Note: the PDK is modified. The flow below ran on IHP SG13G2 with a modified .lib file, in which the cells' delays, pin capacitances and power were randomly rescaled. The results are therefore not those of the original IHP SG13G2. The other PDK files (.lef, .gds, wire RC) are unchanged.

$ cat src/rtl/instr_loader_pkg.sv
// Shared instruction-set definitions: opcodes, formats and field positions.
// LOADER_HALT_STOP_EN adds a STOPPED state entered after an HLT word is written.
package instr_loader_pkg;

  localparam logic [3:0] OP_ADDI = 4'h0;
  localparam logic [3:0] OP_ADD  = 4'h1;
  localparam logic [3:0] OP_LW   = 4'h2;
  localparam logic [3:0] OP_SUBI = 4'h3;
  localparam logic [3:0] OP_SUB  = 4'h4;
  localparam logic [3:0] OP_BEQ  = 4'h5;
  localparam logic [3:0] OP_BNE  = 4'h6;
  localparam logic [3:0] OP_SLT  = 4'h7;
  localparam logic [3:0] OP_SLTI = 4'h8;
  localparam logic [3:0] OP_JMP  = 4'h9;
  localparam logic [3:0] OP_SW   = 4'hA;
  localparam logic [3:0] OP_SRA  = 4'hB;
  localparam logic [3:0] OP_SLL  = 4'hC;
  localparam logic [3:0] OP_HLT  = 4'hD;
  localparam logic [3:0] OP_NAND = 4'hE;
  localparam logic [3:0] OP_BLT  = 4'hF;

  localparam int OPC_LSB = 12;
  localparam int RD_LSB  = 9;
  localparam int RS1_LSB = 6;
  localparam int RS2_LSB = 3;
  localparam int IMM_LSB = 0;
  localparam int JT_LSB  = 0;

  typedef enum logic [1:0] {R_TYPE, I_TYPE, J_TYPE, NONE} instr_fmt_e;

`ifdef LOADER_HALT_STOP_EN
  typedef enum logic [1:0] {IDLE, WR_HI, WR_LO, STOPPED} ld_state_e;
`else
  typedef enum logic [1:0] {IDLE, WR_HI, WR_LO} ld_state_e;
`endif

  function automatic instr_fmt_e op_format(input logic [3:0] op);
    case (op)
      OP_ADD, OP_SUB, OP_SLT: return R_TYPE;
      OP_JMP:                 return J_TYPE;
      OP_HLT:                 return NONE;
      default:                return I_TYPE;
    endcase
  endfunction

endpackage

$ cat src/rtl/instr_packer.sv
// Combinational packing of instruction fields into a 16-bit word.
// Fields unused by the opcode's format are forced to zero.
module instr_packer
  import instr_loader_pkg::*;
(
  input  logic [3:0]  opcode,
  input  logic [2:0]  rd,
  input  logic [2:0]  rs1,
  input  logic [2:0]  rs2,
  input  logic [5:0]  imm,
  input  logic [11:0] jtarget,
  output logic [15:0] word
);

  always_comb begin
    word = '0;
    word[OPC_LSB +: 4] = opcode;
    case (op_format(opcode))
      R_TYPE: begin
        word[RD_LSB  +: 3] = rd;
        word[RS1_LSB +: 3] = rs1;
        word[RS2_LSB +: 3] = rs2;
      end
      I_TYPE: begin
        word[RD_LSB  +: 3] = rd;
        word[RS1_LSB +: 3] = rs1;
        word[IMM_LSB +: 6] = imm;
      end
      J_TYPE:  word[JT_LSB +: 12] = jtarget;
      default: ;
    endcase
  end

endmodule

$ cat src/rtl/instr_loader.sv
// Packs instruction fields and streams each word into byte-wide program memory,
// high byte first. LOADER_HALT_STOP_EN: stop accepting after an HLT word.
module instr_loader
  import instr_loader_pkg::*;
#(
  parameter int                    ADDR_WIDTH = 8,
  parameter logic [ADDR_WIDTH-1:0] RESET_ADDR = '0
) (
  input  logic                  clk,
  input  logic                  rst,
  input  logic                  in_valid,
  output logic                  in_ready,
  input  logic [3:0]            opcode,
  input  logic [2:0]            rd,
  input  logic [2:0]            rs1,
  input  logic [2:0]            rs2,
  input  logic [5:0]            imm,
  input  logic [11:0]           jtarget,
  input  logic                  load_addr,
  input  logic [ADDR_WIDTH-1:0] start_addr,
  output logic                  mem_we,
  output logic [ADDR_WIDTH-1:0] mem_addr,
  output logic [7:0]            mem_wdata,
  output logic                  full,
  output logic [ADDR_WIDTH-1:0] instr_count
);

  ld_state_e             state_q, state_d;
  logic [ADDR_WIDTH-1:0] ptr_q, ptr_d, cnt_q, cnt_d, mem_addr_q, mem_addr_d;
  logic [15:0]           word_q, word_d, packed_word;
  logic [7:0]            mem_wdata_q, mem_wdata_d;
  logic                  mem_we_q, mem_we_d, full_q, full_d;
  logic [ADDR_WIDTH-1:0] ptr_next, load_ptr;
  logic                  last_slot, halt_word, accept;

  instr_packer u_packer (
    .opcode  (opcode),
    .rd      (rd),
    .rs1     (rs1),
    .rs2     (rs2),
    .imm     (imm),
    .jtarget (jtarget),
    .word    (packed_word)
  );

  assign ptr_next  = ptr_q + ADDR_WIDTH'(2);
  assign last_slot = (ptr_next == '0);
  assign load_ptr  = {start_addr[ADDR_WIDTH-1:1], 1'b0};
`ifdef LOADER_HALT_STOP_EN
  assign halt_word = (word_q[OPC_LSB +: 4] == OP_HLT);
`else
  assign halt_word = 1'b0;
`endif

  // A follow-on accept during the write that fills the last slot would wrap
  // onto address 0, so it is refused just like an accept while full.
  always_comb begin
    in_ready = 1'b0;
    if (!full_q && !load_addr)
      in_ready = (state_q == IDLE) ||
                 ((state_q == WR_LO) && !last_slot && !halt_word);
  end

  assign accept = in_valid && in_ready;

  always_comb begin
    state_d     = state_q;
    ptr_d       = ptr_q;
    cnt_d       = cnt_q;
    word_d      = word_q;
    full_d      = full_q;
    mem_we_d    = 1'b0;
    mem_addr_d  = mem_addr_q;
    mem_wdata_d = mem_wdata_q;
    case (state_q)
      IDLE: begin
        if (load_addr) begin
          ptr_d  = load_ptr;
          cnt_d  = '0;
          full_d = 1'b0;
        end else if (accept) begin
          word_d      = packed_word;
          state_d     = WR_HI;
          mem_we_d    = 1'b1;
          mem_addr_d  = ptr_q;
          mem_wdata_d = packed_word[15:8];
        end
      end
      WR_HI: begin
        state_d     = WR_LO;
        mem_we_d    = 1'b1;
        mem_addr_d  = ptr_q + ADDR_WIDTH'(1);
        mem_wdata_d = word_q[7:0];
      end
      WR_LO: begin
        ptr_d  = ptr_next;
        cnt_d  = cnt_q + ADDR_WIDTH'(1);
        full_d = last_slot;
        if (accept) begin
          word_d      = packed_word;
          state_d     = WR_HI;
          mem_we_d    = 1'b1;
          mem_addr_d  = ptr_next;
          mem_wdata_d = packed_word[15:8];
        end else begin
`ifdef LOADER_HALT_STOP_EN
          state_d = halt_word ? STOPPED : IDLE;
`else
          state_d = IDLE;
`endif
        end
      end
`ifdef LOADER_HALT_STOP_EN
      STOPPED: begin
        if (load_addr) begin
          ptr_d   = load_ptr;
          cnt_d   = '0;
          full_d  = 1'b0;
          state_d = IDLE;
        end
      end
`endif
      default: state_d = IDLE;
    endcase
  end

  always_ff @(posedge clk) begin
    if (rst) begin
      state_q     <= IDLE;
      ptr_q       <= RESET_ADDR;
      cnt_q       <= '0;
      word_q      <= '0;
      full_q      <= 1'b0;
      mem_we_q    <= 1'b0;
      mem_addr_q  <= '0;
      mem_wdata_q <= '0;
    end else begin
      state_q     <= state_d;
      ptr_q       <= ptr_d;
      cnt_q       <= cnt_d;
      word_q      <= word_d;
      full_q      <= full_d;
      mem_we_q    <= mem_we_d;
      mem_addr_q  <= mem_addr_d;
      mem_wdata_q <= mem_wdata_d;
    end
  end

  assign mem_we      = mem_we_q;
  assign mem_addr    = mem_addr_q;
  assign mem_wdata   = mem_wdata_q;
  assign full        = full_q;
  assign instr_count = cnt_q;

endmodule

$ cat config.mk
export PLATFORM = ihp-sg13g2
export DESIGN_NAME = instr_loader
export DESIGN_NICKNAME = d
export VERILOG_FILES = /design/src/rtl/instr_loader_pkg.sv /design/src/rtl/instr_packer.sv /design/src/rtl/instr_loader.sv
export SDC_FILE = /design/constraint.sdc
export NUM_CORES = 1
export LEC_CHECK = 0
export BUFFER_PORTS_ARGS = -buffer_cell sg13g2_buf_2
export CORE_AREA = 24 24 113 151
export DETAILED_ROUTE_END_ITERATION = 10
export DIE_AREA = 0 0 137 175
export LIB_FILES = /design/modified/sg13g2_stdcell_typ_1p20V_25C.lib
export PLACE_DENSITY_LB_ADDON = 0.2
export SLEW_MARGIN = 20
export SYNTH_ARGS = -nofsm -noshare
export SYNTH_HDL_FRONTEND = slang
export SYNTH_SLANG_ARGS = --single-unit
export TNS_END_PERCENT = 10
$ cat constraint.sdc
create_clock -name clk -period 2.2 [get_ports clk]
set_clock_uncertainty 0.1 [all_clocks]
set_input_delay 0.55 -clock clk [delete_from_list [all_inputs] [get_ports clk]]
set_output_delay 0.55 -clock clk [all_outputs]
set_load 0.05 [all_outputs]
$ cat ihp-sg13g2_excerpts/config.mk
# Some lines of ihp-sg13g2/config.mk
# The design's config.mk overrides what is set with ?=.
export DONT_USE_CELLS += \
sg13g2_lgcp_1 \
sg13g2_sighold \
sg13g2_slgcp_1 \
sg13g2_dfrbp_2
export IO_PLACER_V ?= Metal2
export IO_PLACER_H ?= Metal3
export CORE_MARGIN ?= 17.5
export PLACE_DENSITY ?= 0.65
export MIN_ROUTING_LAYER    ?= Metal2
export MAX_ROUTING_LAYER    ?= Metal5
$ cat ihp-sg13g2_excerpts/tech.lef
# Some lines of ihp-sg13g2/lef/sg13g2_tech.lef
LAYER Metal2
  TYPE ROUTING ;
  DIRECTION VERTICAL ;
  PITCH 0.48 ;
  WIDTH 0.20 ;
END Metal2
LAYER Metal3
  TYPE ROUTING ;
  DIRECTION HORIZONTAL ;
  PITCH 0.42 ;
  WIDTH 0.20 ;
END Metal3
LAYER Metal4
  TYPE ROUTING ;
  DIRECTION VERTICAL ;
  PITCH 0.48 ;
  WIDTH 0.20 ;
END Metal4
LAYER Metal5
  TYPE ROUTING ;
  DIRECTION HORIZONTAL ;
  PITCH 0.42 ;
  WIDTH 0.20 ;
END Metal5
# Some lines of ihp-sg13g2/lef/sg13g2_stdcell.lef
SITE CoreSite
  CLASS CORE ;
  SIZE 0.48 BY 3.78 ;
END CoreSite
$ cat ihp-sg13g2_excerpts/setRC.tcl
# Some lines of ihp-sg13g2/setRC.tcl
# Resistance in kohm and capacitance in pF, per um of wire. Final timing uses extracted values instead.
set_layer_rc -layer Metal2 -resistance 2.53519E-03 -capacitance 1.69121E-04
set_layer_rc -layer Metal3 -resistance 1.54329E-03 -capacitance 1.82832E-04
set_layer_rc -layer Metal4 -resistance 6.31424E-04 -capacitance 1.66454E-04
set_layer_rc -layer Metal5 -resistance 6.84051E-04 -capacitance 8.57431E-05
set_wire_rc -signal -resistance 2.07259E-03 -capacitance 1.73072E-04
set_wire_rc -clock -resistance 2.48603E-03 -capacitance 1.44812E-04
$ cat ihp-sg13g2_excerpts/modified/cells.lib
/* modified .lib: these are not the original PDK's values */
/* An excerpt, not the whole library; the values are the modified ones that the flow read. Cells:
   for some kinds of gate, the type with the most total area after synthesis of run 1. It also
   covers part of the worst setup path after layout of run 1. Delay tables are given for some arcs
   of that path, cut to the rows and columns near its slews and loads. Of an arc's conditions, only
   those that set its delay on the path are kept. The other tables are samples, cut to their first
   index points. Other cells, attributes and tables are omitted. */
/* /design/modified/sg13g2_stdcell_typ_1p20V_25C.lib (modified) */
library (sg13g2_stdcell_typ_1p20V_25C) {
  delay_model : table_lookup;
  capacitive_load_unit (1,pf);
  leakage_power_unit : "1pW";
  time_unit : "1ns";
  voltage_unit : "1V";
  input_threshold_pct_fall : 50;
  input_threshold_pct_rise : 50;
  nom_voltage : 1.2;
  output_threshold_pct_fall : 50;
  output_threshold_pct_rise : 50;
  slew_lower_threshold_pct_fall : 20;
  slew_lower_threshold_pct_rise : 20;
  slew_upper_threshold_pct_fall : 80;
  slew_upper_threshold_pct_rise : 80;
  power_lut_template (POWER_7x7ds1) {
    variable_1 : input_transition_time;
    variable_2 : total_output_net_capacitance;
  }
  lu_table_template (TIMING_DELAY_7x7ds1) {
    variable_1 : input_net_transition;
    variable_2 : total_output_net_capacitance;
  }
  power_lut_template (passive_POWER_7x1ds1) {
    variable_1 : input_transition_time;
  }
  cell (sg13g2_a21o_1) {
    area : 12.7008;
    pin (X) {
      direction : "output";
      function : "((A1*A2)+B1)";
      timing () {
        related_pin : "A2";
        timing_sense : positive_unate;
        timing_type : combinational;
        when : "!B1";
        cell_rise (TIMING_DELAY_7x7ds1) {
          index_1 ("0.0966, 0.174");
          index_2 ("0.039, 0.0648, 0.108");
          values ( \
            "0.230496, 0.301725, 0.420329", \
            "0.255669, 0.327019, 0.445669" \
          );
        }
      }
    }
    pin (A1) {
      direction : "input";
      capacitance : 0.00225559;
      rise_capacitance : 0.00224928;
      fall_capacitance : 0.00226191;
    }
    pin (A2) {
      direction : "input";
      capacitance : 0.00233009;
      rise_capacitance : 0.00236665;
      fall_capacitance : 0.00229352;
    }
    pin (B1) {
      direction : "input";
      capacitance : 0.00218425;
      rise_capacitance : 0.00223765;
      fall_capacitance : 0.00213087;
    }
  }
  cell (sg13g2_a221oi_1) {
    area : 14.5152;
    cell_leakage_power : 317.291;
    pin (Y) {
      direction : "output";
      function : "!((A1*A2)+(B1*B2)+C1)";
      internal_power () {
        related_pin : "C1";
        rise_power (POWER_7x7ds1) {
          index_1 ("0.0186, 0.0966, 0.174");
          index_2 ("0.001, 0.0234, 0.039");
          values ( \
            "0.00519788, 0.00563369, 0.00563514", \
            "0.00499803, 0.00530037, 0.0053486", \
            "0.00518577, 0.00530727, 0.00526561" \
          );
        }
      }
    }
    pin (A1) {
      direction : "input";
      capacitance : 0.00246224;
      rise_capacitance : 0.00244124;
      fall_capacitance : 0.00248324;
    }
    pin (A2) {
      direction : "input";
      capacitance : 0.00249205;
      rise_capacitance : 0.00253213;
      fall_capacitance : 0.00245198;
    }
    pin (B1) {
      direction : "input";
      capacitance : 0.00242736;
      rise_capacitance : 0.00242045;
      fall_capacitance : 0.00243427;
    }
    pin (B2) {
      direction : "input";
      capacitance : 0.00250709;
      rise_capacitance : 0.00256076;
      fall_capacitance : 0.00245343;
    }
    pin (C1) {
      direction : "input";
      capacitance : 0.0023704;
      rise_capacitance : 0.0024347;
      fall_capacitance : 0.0023061;
    }
  }
  cell (sg13g2_and2_1) {
    area : 9.072;
    cell_leakage_power : 266.963;
    pin (X) {
      direction : "output";
      function : "(A*B)";
    }
    pin (A) {
      direction : "input";
      capacitance : 0.00289852;
      rise_capacitance : 0.00290058;
      fall_capacitance : 0.00289644;
    }
    pin (B) {
      direction : "input";
      capacitance : 0.00289118;
      rise_capacitance : 0.00295203;
      fall_capacitance : 0.00283032;
    }
  }
  cell (sg13g2_and4_1) {
    area : 14.5152;
    pin (X) {
      direction : "output";
      function : "(A*B*C*D)";
      timing () {
        related_pin : "D";
        timing_sense : positive_unate;
        timing_type : combinational;
        cell_rise (TIMING_DELAY_7x7ds1) {
          index_1 ("0.0966, 0.174");
          index_2 ("0.001, 0.0234, 0.039");
          values ( \
            "0.283276, 0.423933, 0.500659", \
            "0.317968, 0.460393, 0.537101" \
          );
        }
      }
    }
    pin (A) {
      direction : "input";
      capacitance : 0.00270154;
      rise_capacitance : 0.0026863;
      fall_capacitance : 0.00271678;
    }
    pin (B) {
      direction : "input";
      capacitance : 0.0028452;
      rise_capacitance : 0.0028845;
      fall_capacitance : 0.00280589;
    }
    pin (C) {
      direction : "input";
      capacitance : 0.00283996;
      rise_capacitance : 0.00288987;
      fall_capacitance : 0.00279005;
    }
    pin (D) {
      direction : "input";
      capacitance : 0.00284903;
      rise_capacitance : 0.0029097;
      fall_capacitance : 0.00278835;
    }
  }
  cell (sg13g2_buf_1) {
    area : 7.2576;
    cell_leakage_power : 169.888;
    pin (X) {
      direction : "output";
      function : "A";
    }
    pin (A) {
      direction : "input";
      capacitance : 0.00208232;
      rise_capacitance : 0.00210931;
      fall_capacitance : 0.00205533;
    }
  }
  cell (sg13g2_buf_2) {
    area : 9.072;
    pin (X) {
      direction : "output";
      function : "A";
      timing () {
        related_pin : "A";
        timing_sense : positive_unate;
        timing_type : combinational;
        cell_fall (TIMING_DELAY_7x7ds1) {
          index_1 ("0.0186, 0.0966, 0.174");
          index_2 ("0.0468, 0.078");
          values ( \
            "0.13605, 0.175054", \
            "0.177765, 0.216863", \
            "0.206357, 0.245624" \
          );
        }
      }
    }
    pin (A) {
      direction : "input";
      capacitance : 0.00240972;
      rise_capacitance : 0.00244996;
      fall_capacitance : 0.00236948;
    }
  }
  cell (sg13g2_dfrbpq_1) {
    area : 48.9888;
    cell_leakage_power : 530.937;
    pin (Q) {
      direction : "output";
      function : "IQ";
      timing () {
        related_pin : "CLK";
        timing_sense : non_unate;
        timing_type : rising_edge;
        cell_rise (TIMING_DELAY_7x7ds1) {
          index_1 ("0.0186, 0.0966");
          index_2 ("0.0234, 0.039, 0.0648");
          values ( \
            "0.1994, 0.238385, 0.303068", \
            "0.233732, 0.272821, 0.337181" \
          );
        }
      }
    }
    pin (CLK) {
      direction : "input";
      capacitance : 0.00288047;
      rise_capacitance : 0.00308812;
      fall_capacitance : 0.0026382;
      internal_power () {
        rise_power (passive_POWER_7x1ds1) {
          index_1 ("0.0186, 0.0966");
          values ( \
            "0.00806416, 0.00778216" \
          );
        }
      }
    }
    pin (D) {
      direction : "input";
      capacitance : 0.0014764;
      rise_capacitance : 0.00146591;
      fall_capacitance : 0.00148691;
    }
    pin (RESET_B) {
      direction : "input";
      capacitance : 0.00529013;
      rise_capacitance : 0.00530045;
      fall_capacitance : 0.00528152;
    }
    ff (IQ,IQN) {
      clear : "RESET_B'";
      clocked_on : "CLK";
      next_state : "D";
    }
  }
  cell (sg13g2_inv_1) {
    area : 5.4432;
    cell_leakage_power : 93.2447;
    pin (Y) {
      direction : "output";
      function : "!(A)";
    }
    pin (A) {
      direction : "input";
      capacitance : 0.0026954;
      rise_capacitance : 0.00274405;
      fall_capacitance : 0.00264677;
    }
  }
  cell (sg13g2_inv_4) {
    area : 10.8864;
    pin (Y) {
      direction : "output";
      function : "!(A)";
      timing () {
        related_pin : "A";
        timing_sense : negative_unate;
        timing_type : combinational;
        cell_fall (TIMING_DELAY_7x7ds1) {
          index_1 ("0.174, 0.3294");
          index_2 ("0.001, 0.0936");
          values ( \
            "0.0638942, 0.242603", \
            "0.0797677, 0.323928" \
          );
        }
      }
    }
    pin (A) {
      direction : "input";
      capacitance : 0.0105478;
      rise_capacitance : 0.010737;
      fall_capacitance : 0.0103586;
    }
  }
  cell (sg13g2_mux2_1) {
    area : 18.144;
    cell_leakage_power : 421.24;
    pin (X) {
      direction : "output";
      function : "(!S*A0)+(S*A1)";
      timing () {
        related_pin : "A0";
        timing_sense : positive_unate;
        timing_type : combinational;
        cell_rise (TIMING_DELAY_7x7ds1) {
          index_1 ("0.0186, 0.0966, 0.174");
          index_2 ("0.001, 0.0234");
          values ( \
            "0.108867, 0.206182", \
            "0.157805, 0.255578", \
            "0.191107, 0.290111" \
          );
        }
      }
    }
    pin (A0) {
      direction : "input";
      capacitance : 0.00264152;
      rise_capacitance : 0.00268186;
      fall_capacitance : 0.00260118;
    }
    pin (A1) {
      direction : "input";
      capacitance : 0.00274038;
      rise_capacitance : 0.00278056;
      fall_capacitance : 0.0027002;
    }
    pin (S) {
      direction : "input";
      capacitance : 0.00479779;
      rise_capacitance : 0.00484176;
      fall_capacitance : 0.00475383;
    }
  }
  cell (sg13g2_nand3b_1) {
    area : 12.7008;
    cell_leakage_power : 164.119;
    pin (Y) {
      direction : "output";
      function : "!(!A_N*B*C)";
      timing () {
        related_pin : "A_N";
        timing_sense : positive_unate;
        timing_type : combinational;
        cell_rise (TIMING_DELAY_7x7ds1) {
          index_1 ("0.0186, 0.0966");
          index_2 ("0.001, 0.0234");
          values ( \
            "0.0730275, 0.158935", \
            "0.117502, 0.204251" \
          );
        }
      }
    }
    pin (A_N) {
      direction : "input";
      capacitance : 0.00273375;
      rise_capacitance : 0.0027706;
      fall_capacitance : 0.00269689;
    }
    pin (B) {
      direction : "input";
      capacitance : 0.0036569;
      rise_capacitance : 0.00378691;
      fall_capacitance : 0.00352688;
    }
    pin (C) {
      direction : "input";
      capacitance : 0.0036775;
      rise_capacitance : 0.00382671;
      fall_capacitance : 0.00352829;
    }
  }
  cell (sg13g2_nor2_1) {
    area : 7.2576;
    cell_leakage_power : 81.265;
    pin (Y) {
      direction : "output";
      function : "!(A+B)";
      timing () {
        related_pin : "A";
        timing_sense : negative_unate;
        timing_type : combinational;
        cell_rise (TIMING_DELAY_7x7ds1) {
          index_1 ("0.0186, 0.0966, 0.174");
          index_2 ("0.001, 0.0234, 0.039");
          values ( \
            "0.049079, 0.202313, 0.307354", \
            "0.0767644, 0.238727, 0.344122", \
            "0.0918076, 0.270499, 0.377238" \
          );
        }
      }
    }
    pin (A) {
      direction : "input";
      capacitance : 0.00261498;
      rise_capacitance : 0.00259047;
      fall_capacitance : 0.00263949;
    }
    pin (B) {
      direction : "input";
      capacitance : 0.00251039;
      rise_capacitance : 0.00257378;
      fall_capacitance : 0.00244699;
    }
  }
  cell (sg13g2_o21ai_1) {
    area : 9.072;
    cell_leakage_power : 167.165;
    pin (Y) {
      direction : "output";
      function : "!((A1+A2)*B1)";
      timing () {
        related_pin : "A1";
        timing_sense : negative_unate;
        timing_type : combinational;
        cell_rise (TIMING_DELAY_7x7ds1) {
          index_1 ("0.0186, 0.0966, 0.174");
          index_2 ("0.001, 0.0234, 0.039");
          values ( \
            "0.0741941, 0.248226, 0.367392", \
            "0.105837, 0.284196, 0.403676", \
            "0.126411, 0.314979, 0.434897" \
          );
        }
      }
      internal_power () {
        related_pin : "B1";
        rise_power (POWER_7x7ds1) {
          index_1 ("0.0186, 0.0966");
          index_2 ("0.001, 0.0234, 0.039");
          values ( \
            "0.00186423, 0.00242956, 0.00242117", \
            "0.00169541, 0.00216974, 0.00221264" \
          );
        }
      }
    }
    pin (A1) {
      direction : "input";
      capacitance : 0.00333783;
      rise_capacitance : 0.00342954;
      fall_capacitance : 0.00324613;
    }
    pin (A2) {
      direction : "input";
      capacitance : 0.00330719;
      rise_capacitance : 0.00349226;
      fall_capacitance : 0.00312212;
    }
    pin (B1) {
      direction : "input";
      capacitance : 0.00317753;
      rise_capacitance : 0.00326662;
      fall_capacitance : 0.00308844;
    }
  }
  cell (sg13g2_or3_1) {
    area : 12.7008;
    cell_leakage_power : 191.419;
    pin (X) {
      direction : "output";
      function : "(A+B+C)";
      timing () {
        related_pin : "A";
        timing_sense : positive_unate;
        timing_type : combinational;
        cell_rise (TIMING_DELAY_7x7ds1) {
          index_1 ("0.0186, 0.0966");
          index_2 ("0.001, 0.0234, 0.039");
          values ( \
            "0.0735943, 0.150705, 0.200534", \
            "0.120204, 0.197764, 0.247548" \
          );
        }
      }
    }
    pin (A) {
      direction : "input";
      capacitance : 0.00282771;
      rise_capacitance : 0.00283924;
      fall_capacitance : 0.00281619;
    }
    pin (B) {
      direction : "input";
      capacitance : 0.00275512;
      rise_capacitance : 0.00279517;
      fall_capacitance : 0.00271506;
    }
    pin (C) {
      direction : "input";
      capacitance : 0.00261936;
      rise_capacitance : 0.00272434;
      fall_capacitance : 0.00251439;
    }
  }
  cell (sg13g2_tiehi) {
    area : 7.2576;
    cell_leakage_power : 81.8732;
    pin (L_HI) {
      direction : "output";
      function : "1";
    }
  }
  cell (sg13g2_xnor2_1) {
    area : 14.5152;
    cell_leakage_power : 346.685;
    pin (Y) {
      direction : "output";
      function : "!(A^B)";
      timing () {
        related_pin : "A";
        timing_sense : non_unate;
        timing_type : combinational;
        cell_rise (TIMING_DELAY_7x7ds1) {
          index_1 ("0.0186, 0.0966, 0.174");
          index_2 ("0.001, 0.0234");
          values ( \
            "0.0783304, 0.268438", \
            "0.11799, 0.31476", \
            "0.142628, 0.354768" \
          );
        }
      }
    }
    pin (A) {
      direction : "input";
      capacitance : 0.00500339;
      rise_capacitance : 0.00503293;
      fall_capacitance : 0.00497385;
    }
    pin (B) {
      direction : "input";
      capacitance : 0.0045286;
      rise_capacitance : 0.00454755;
      fall_capacitance : 0.00450964;
    }
  }
}
(results with the modified .lib)
Use of the excerpt's cells after synthesis of run 1
instances and area
  library cell      number  total area (um^2)
  dfrbpq_1          43      2,106.5
  a221oi_1          20      290.3
  o21ai_1           28      254.0
  nand3b_1          14      177.8
  inv_1             31      168.7
  nor2_1            23      166.9
  buf_1             18      130.6
  mux2_1            6       108.9
  xnor2_1           5       72.6
  and2_1            7       63.5
  and4_1            3       43.5
  a21o_1            3       38.1
  or3_1             3       38.1
  buf_2             4       36.3
  inv_4             1       10.9
  tiehi             1       7.3
  other types (15)  118     1,144.7
  all cells         328     4,858.7

Cell delays on the worst setup path of the routed design of run 1
With extracted wires. A load is pins plus wire; the timer also models wire resistance, so a delay can differ from the table's value at that load.

start of the path
  path type = register -> output
  clock arrival at the launching flip-flop = 0.2485 ns

arcs
  library cell  pins    edge in and out  input wire delay (ns)  input transition (ns)  output load (pF)  cell delay (ns)  output arrival (ns)
  dfrbpq_1      CLK->Q  rise->rise       0.0000                 0.0519                 0.0290            0.2276           0.4761
  and4_1        D->X    rise->rise       0.0008                 0.1110                 0.0085            0.3367           0.8136
  a21o_1        A2->X   rise->rise       0.0001                 0.0982                 0.0431            0.2420           1.0557
  inv_4         A->Y    rise->fall       0.0006                 0.1802                 0.0237            0.1089           1.1652
  buf_2         A->X    fall->fall       0.0002                 0.0774                 0.0537            0.1754           1.3408

end of the path
  data arrival time = 1.3418 ns
  required time = 1.5500 ns
  path slack = 0.2082 ns

(results with the modified .lib)
==> results of run 1 <==
## cell usage in the layout, fill, tap and decap left out
master and instances:
nor4_1 13, buf_4 9, xnor2_1 5, nand2b_1 8, inv_1 36, nand4_1 4, or3_1 3, a21o_1 3
nand2_2 1, nor3_1 17, inv_4 1, and2_1 7, xor2_1 3, o21ai_1 28, dfrbpq_1 43, nor2_1 23
nor2b_1 7, or2_1 3, nand3_1 6, buf_1 26, buf_2 69, tiehi 43, mux2_1 6, a221oi_1 20
and4_1 3, and3_1 2, a22oi_1 6, nand3b_1 14, nand2_1 15, a21oi_1 30
## critical path, cell delays in order (launching register included)
cell	delay, ps
dfrbpq_1	230
and4_1	340
a21o_1	240
inv_4	110
buf_2	180
## layer usage
| metal | routed length, um | up-vias |
|---|---|---|
| Metal1 | - | 1408 |
| Metal5 | 0 | - |
| Metal3 | 4501 | 47 |
| Metal4 | 284 | 0 |
| Metal2 | 6020 | 1159 |
## registers in the layout (all words and copies together), names as in the netlist
register	cells
full	1
mem_wdata	8
state_q	2
ptr_q	7
mem_we	1
word_q	8
instr_count	8
mem_addr	8
## per-stage QoR
step	total power, mW	setup WS [ps]	hold WS, ps	cells	area, sq um
2_1_floorplan	1.010	410.9	152.6	370	5164
3_3_place_gp	1.092	311.7	166.5	440	5750
3_5_place_dp	1.096	301.4	177.6	440	5750
4_1_cts	1.453	191.4	190.7	454	5908
5_1_grt	1.517	103.1	218.1	454	5908
6_report	1.443	208.2	189.2	454	5908
## cells by family (layout without fill, tap and decap cells)
logic type	Yosys count	count (layout)	synth area share
other	1	43	0.001494
buffers and inverters	57	141	0.08402
flip-flops	43	43	0.4336
XOR/XNOR	8	8	0.02390
AND/OR/NAND/NOR	126	126	0.2453
AO/OA/AOI/OAI	87	87	0.1893
multiplexers	6	6	0.02241
## worst min path at each step
stage | from | to | slack, ps
after detailed placement | mem_wdata[6] | mem_wdata[6] | 180
after CTS | mem_wdata[6] | mem_wdata[6] | 190
after floorplan | word_q[6] | word_q[6] | 150
final | mem_wdata[6] | mem_wdata[6] | 190
after global routing | mem_wdata[6] | mem_wdata[6] | 220
after global placement | word_q[7] | word_q[7] | 170
## report_power, final
part,switching [mW],internal [mW]
clock,0.177,0.181
sequential,0.0207,0.810
combinational,0.152,0.103
## layout make-up
type / instances / area, sq um / area share
multi-input cells: 227 / 2337 / 0.3956
flip-flops and latches: 43 / 2107 / 0.3566
repair buffers: 95 / 814.7 / 0.1379
tie cells: 43 / 312.1 / 0.05283
inverters: 32 / 179.6 / 0.03041
clock buffers: 9 / 130.6 / 0.02211
clock inverters: 5 / 27.22 / 0.004607
==> metrics.md, run 1 <==
| Metric | Value |
|---|---|
| VDD IR max | `1819 uV` |
| Most common cell in the netlist | `dfrbpq_1` |
| CTS Root Cell | `buf_4` |
| P_leak | `447.1 nW` |
| RSZ-0062 raised after global routing | `no` |
| Metal2 GRT Util | `0.1654` |
| Gr busiest metal | `Metal2` |
| Crit path to | `in_ready` |
| H-Tree Depth | `3` |
| Layout cell share with drive strength beyond 1 | `0.1762` |
| R2r worst-path depth | `6` |
| Worst slew pin tran | `353.1 ps` |
| CTS sink cnt | `43` |
| F_max | `0.5021 GHz` |
| Clock Path Buffers | `2` |
| Die height | `175 um` |
| Avg Inst Size Synth | `14.81 sq um` |
| Number of I/O pins | `70` |
| Core area | `10740 sq um` |
| FF+latch count, synth | `43` |
| Pwr Density | `between 200 and 250 nW/um^2` |
| Area share of the largest cell type after synthesis | `0.4336` |
| Critical Path RT | `1550 ps` |
| Largest net degree at the start of global routing | `9` |
| Hold Path Depth | `2` |
| Initial antenna violation count | `0` |
| Synthesized cell area | `4859 sq um` |
| CTS buffer count | `9` |
| Area grow syn2layout | `21.58%` |
| Post-layout nets | `494` |
| Routed wire per std cell | `23.80 um` |
| Seq/Total Area, Yosys | `0.4336` |
| Metal3 global-route usage | `0.09079` |
| CTS tree | `built` |
| Tcrit/Tclk final | `0.9054` |
| Diodes inserted | `0` |
| Initial Util | `0.4524` |
| HP Class | `reg -> reg` |
| Routed WL | `around 11000 um` |
| Metal4 Use GR | `0` |
| Critical R2R Launch | `state_q[1]` |
| Max-cap violations | `0` |
| CTS clk-pin slew, worst paths | `roughly 50 ps` |
| Crit path max fanout | `7` |
| Critical Path AT | `approximately 1300 ps` |
| Core Util, Final | `0.5500` |
| GRT Total Usage | `0.06186` |
| TNS Setup | `0 ps` |
| Cells after Synth | `328` |
| Main flop type after synthesis | `dfrbpq_1` |
| Initial DRC count | `142` |
| Vias in the first global route | `2647` |
| Setup-failing EPs final | `0` |
| Number of hold buffers added after cts | `0` |
| Crit path time final | `1992 ps` |
| Clk Latency, worst-skew pair | `roughly 250 ps` |
| Yosys warnings | `1` |
| Total grt overflow | `0` |
| Commonest cells in the netlist | `dfrbpq_1, inv_1, a21oi_1` |
| FF-to-FF End | `instr_count[7]` |
| Postcts setup bufs | `0` |
| Global-route wire length before repair | `around 17000 um` |
| Max-fanout violation count | `0` |
| GP Congestion | `0.5145` |
| Die width | `137 um` |
| Relative slew slack | `0.8592` |
| Residual DRC | `0` |
| Synth unique cells | `31` |
| Well-Tap Cells | `0` |
| Critical Setup Path Class | `reg -> out` |
| Die area | `23980 sq um` |
| Port Buffers | `a little under 70` |
| Filler instances | `648` |
| Top post-synthesis cells by area | `dfrbpq_1, a221oi_1, a21oi_1` |
| Startpoint types | `flip-flop` |
| Largest area contributor in the netlist | `dfrbpq_1` |
| Crit end category | `primary output` |
| Gates resized, CTS repair | `0` |
| Max Transition Viols Final | `0` |
| Source of the critical timing path | `ptr_q[7]` |
| Hpwl dp | `8932 um` |
| Status | `finished, final reports clean` |
| Vias per cell | `5.758` |
| Rows | `32` |
| Pre-antenna DRT Iters | `4` |
| Post-route ant nets | `0` |
| R2R Setup Slk | `490 ps` |
| Count of final hold-check violations | `0` |
| Vias | `around 2.6k` |
Power figures use the tool's default switching activity.
==> inputs of run 2 (changes only) <==
CORE_AREA = 24 24 114 152   (was 24 24 113 151)
DIE_AREA = 0 0 138 176   (was 0 0 137 175)
SYNTH_HIERARCHICAL = 1   (was default)
(results with the modified .lib)
==> metrics.md, run 2 <==
| Metric | Value |
|---|---|
| Initial antenna violation count | `0` |
| Clock Path Buffers | `2` |
| Pwr Density | `241.7 nW/um^2` |
| Initial Util | `0.4414` |
| Internal power | `1.083 mW` |
| Post-route ant nets | `0` |
| CTS Root Cell | `buf_4` |
| Die width | `roughly 140 um` |
| Clk pwr share | `0.254` |
| CTS tree | `built` |
| Startpoint types | `input pin` |
| Diodes inserted | `0` |
| Max-fanout violation count | `0` |
| Routed wire per std cell | `23.85 um` |
| Register area | `2107 sq um` |
| Multi-input logic area | `2439 sq um` |
| Filler instances | `674` |
| GP Congestion | `about 0.52` |
| Max Transition Viols Final | `0` |
| Synthesized cell area | `4942 sq um` |
| Crit path max fanout | `6` |
| Commonest cells in the netlist | `dfrbpq_1, o21ai_1, a21oi_1` |
| Area share of the largest cell type after synthesis | `0.4262` |
| P_leak | `493.4 nW` |
| Status | `finished, final reports clean` |
| Top post-synthesis cells by area | `dfrbpq_1, o21ai_1, a21oi_1` |
| Total grt overflow | `0` |
| F_max | `approximately 0.53 GHz` |
| Die area | `about 24000 sq um` |
| Most frequent CP cell | `buf_2` |
| Vias in the first global route | `2589` |
| Rows | `33` |
| Initial DRC count | `approximately 180` |
| Critical Setup Path Class | `in -> out` |
| Final Worst Setup Slack | `322.2 ps` |
| Well-Tap Cells | `0` |
| Dpl ws | `278.8 ps` |
| Count of final hold-check violations | `0` |
| Relative slew slack | `0.8367` |
| Most common cell in the netlist | `dfrbpq_1` |
| Flop pwr share | `0.579` |
| HP Class | `reg -> reg` |
| Postcts setup bufs | `0` |
| Port Buffers | `between 60 and 70` |
| Worst slew pin tran | `409.6 ps` |
| Crit end category | `primary output` |
| Global-route wire length before repair | `16570 um` |
| Residual DRC | `0` |
| Largest net degree at the start of global routing | `9` |
| Tcrit/Tclk final | `0.8535` |
| Routed WL | `10690 um` |
| R2r worst-path depth | `7` |
| Critical path's largest stage delay | `230 ps` |
| Post-layout nets | `488` |
| Commonest cells after routing, fill and taps aside | `buf_2, dfrbpq_1, tiehi` |
| Hpwl dp | `between 8000 and 9000 um` |
| Area grow syn2layout | `19.05%` |
| Pre-antenna DRT Iters | `4` |
| CTS clk-pin slew, worst paths | `50 ps` |
| NetSw | `338.5 uW` |
| H-Tree Depth | `3` |
| VDD IR max | `about 3100 uV` |
| Largest area contributor in the netlist | `dfrbpq_1` |
| Vias per cell | `5.893` |
| FF+latch count, synth | `43` |
| RSZ-0062 raised after global routing | `no` |
| CTS sink cnt | `43` |
| Avg Inst Size Synth | `15.25 sq um` |
| Comb power frac | `0.167` |
| CTS buffer count | `9` |
| Setup-failing EPs final | `0` |
| Gates resized, CTS repair | `0` |
| Layout cell share with drive strength beyond 1 | `0.1987` |
| Clk Latency, worst-skew pair | `260 ps` |
| Number of hold buffers added after cts | `0` |
| Max-cap violations | `0` |
| Main flop type after synthesis | `dfrbpq_1` |
| Seq/Total Area, Yosys | `0.4262` |
| Core area | `approximately 11000 sq um` |
| Crit path max-delay cell type | `and2_1` |
| Yosys warnings | `4` |
| Crit-path cells | `buf_2 -> nor3_2 -> and2_1 -> buf_2` |
| TNS Setup | `0 ps` |
| Sw frac | `0.2381` |
| Most common cell after layout, fill and taps aside | `buf_2` |
| Die height | `176 um` |
| Crit path time final | `1878 ps` |
| Vias | `2640` |
| Number of I/O pins | `70` |
| Critical Path AT | `1230 ps` |
| GRT Total Usage | `0.06080` |
| Critical Path RT | `approximately 1600 ps` |
| Hold Path Depth | `2` |
| Cells after Synth | `324` |
| Synth unique cells | `37` |
## run 2: power groups by stage
stage	clock (mW)	sequential [mW]	combinational, mW
2_1_floorplan	0	0.866	0.135
3_3_place_gp	0	0.834	0.234
3_5_place_dp	0	0.834	0.237
4_1_cts	0.375	0.823	0.238
5_1_grt	0.406	0.825	0.260
6_report	0.362	0.823	0.237
## run 2: final cells by class
type / count / area share
clock buffer: 9 / 0.02220
clock inverter: 5 / 0.004625
inverter: 7 / 0.006784
multi-input combinational: 244 / 0.4144
sequential: 43 / 0.3580
tie: 43 / 0.05304
timing repair buffer: 97 / 0.1409
## run 2: worst paths after layout
kind                     from            to  slack [ps]
setup / recovery    load_addr      in_ready         320
hold / removal    mem_addr[5]   mem_addr[5]         170
setup reg to reg     ptr_q[2]  mem_wdata[7]         480
hold reg to reg   mem_addr[5]   mem_addr[5]         170
## run 2: logic make-up after synthesis
| group | count (synthesis) | share of synthesized area |
|---|---|---|
| AND/OR/NAND/NOR | 135 | 0.2599 |
| AO/OA/AOI/OAI | 100 | 0.2041 |
| XOR/XNOR | 5 | 0.01469 |
| flip-flops | 43 | 0.4262 |
| other | 1 | 0.001469 |
| buffers and inverters | 36 | 0.07893 |
| multiplexers | 4 | 0.01469 |
## run 2: metrics by stage
| step | power (mW) | hold slack [ps] | utilization | std cells | instance area [sq um] |
|---|---|---|---|---|---|
| 6_report | 1.422 | 174.2 | 0.5255 | 448 | 5884 |
| 5_1_grt | 1.491 | 195.4 | 0.5255 | 448 | 5884 |
| 4_1_cts | 1.436 | 179.9 | 0.5255 | 448 | 5884 |
| 3_5_place_dp | 1.072 | 165.5 | 0.5114 | 434 | 5726 |
| 3_3_place_gp | 1.068 | 160.4 | 0.5114 | 434 | 5726 |
| 2_1_floorplan | 1.001 | 165.2 | - | 366 | 5247 |
## run 2: worst max-delay path: cells and delay by family
family	cells	cell delay [ps]
AND/OR/NAND/NOR	2	420
buffers and inverters	2	250
## run 2: per-layer routing
layer	share of wire	wire length (um)	vias to the layer above	GRT usage
Metal3	0.41	4427	76	0.08774
Metal1	-	-	1401	-
Metal2	0.54	5767	1163	0.1639
Metal5	0	0	-	0
Metal4	0.046	492	0	0.001144
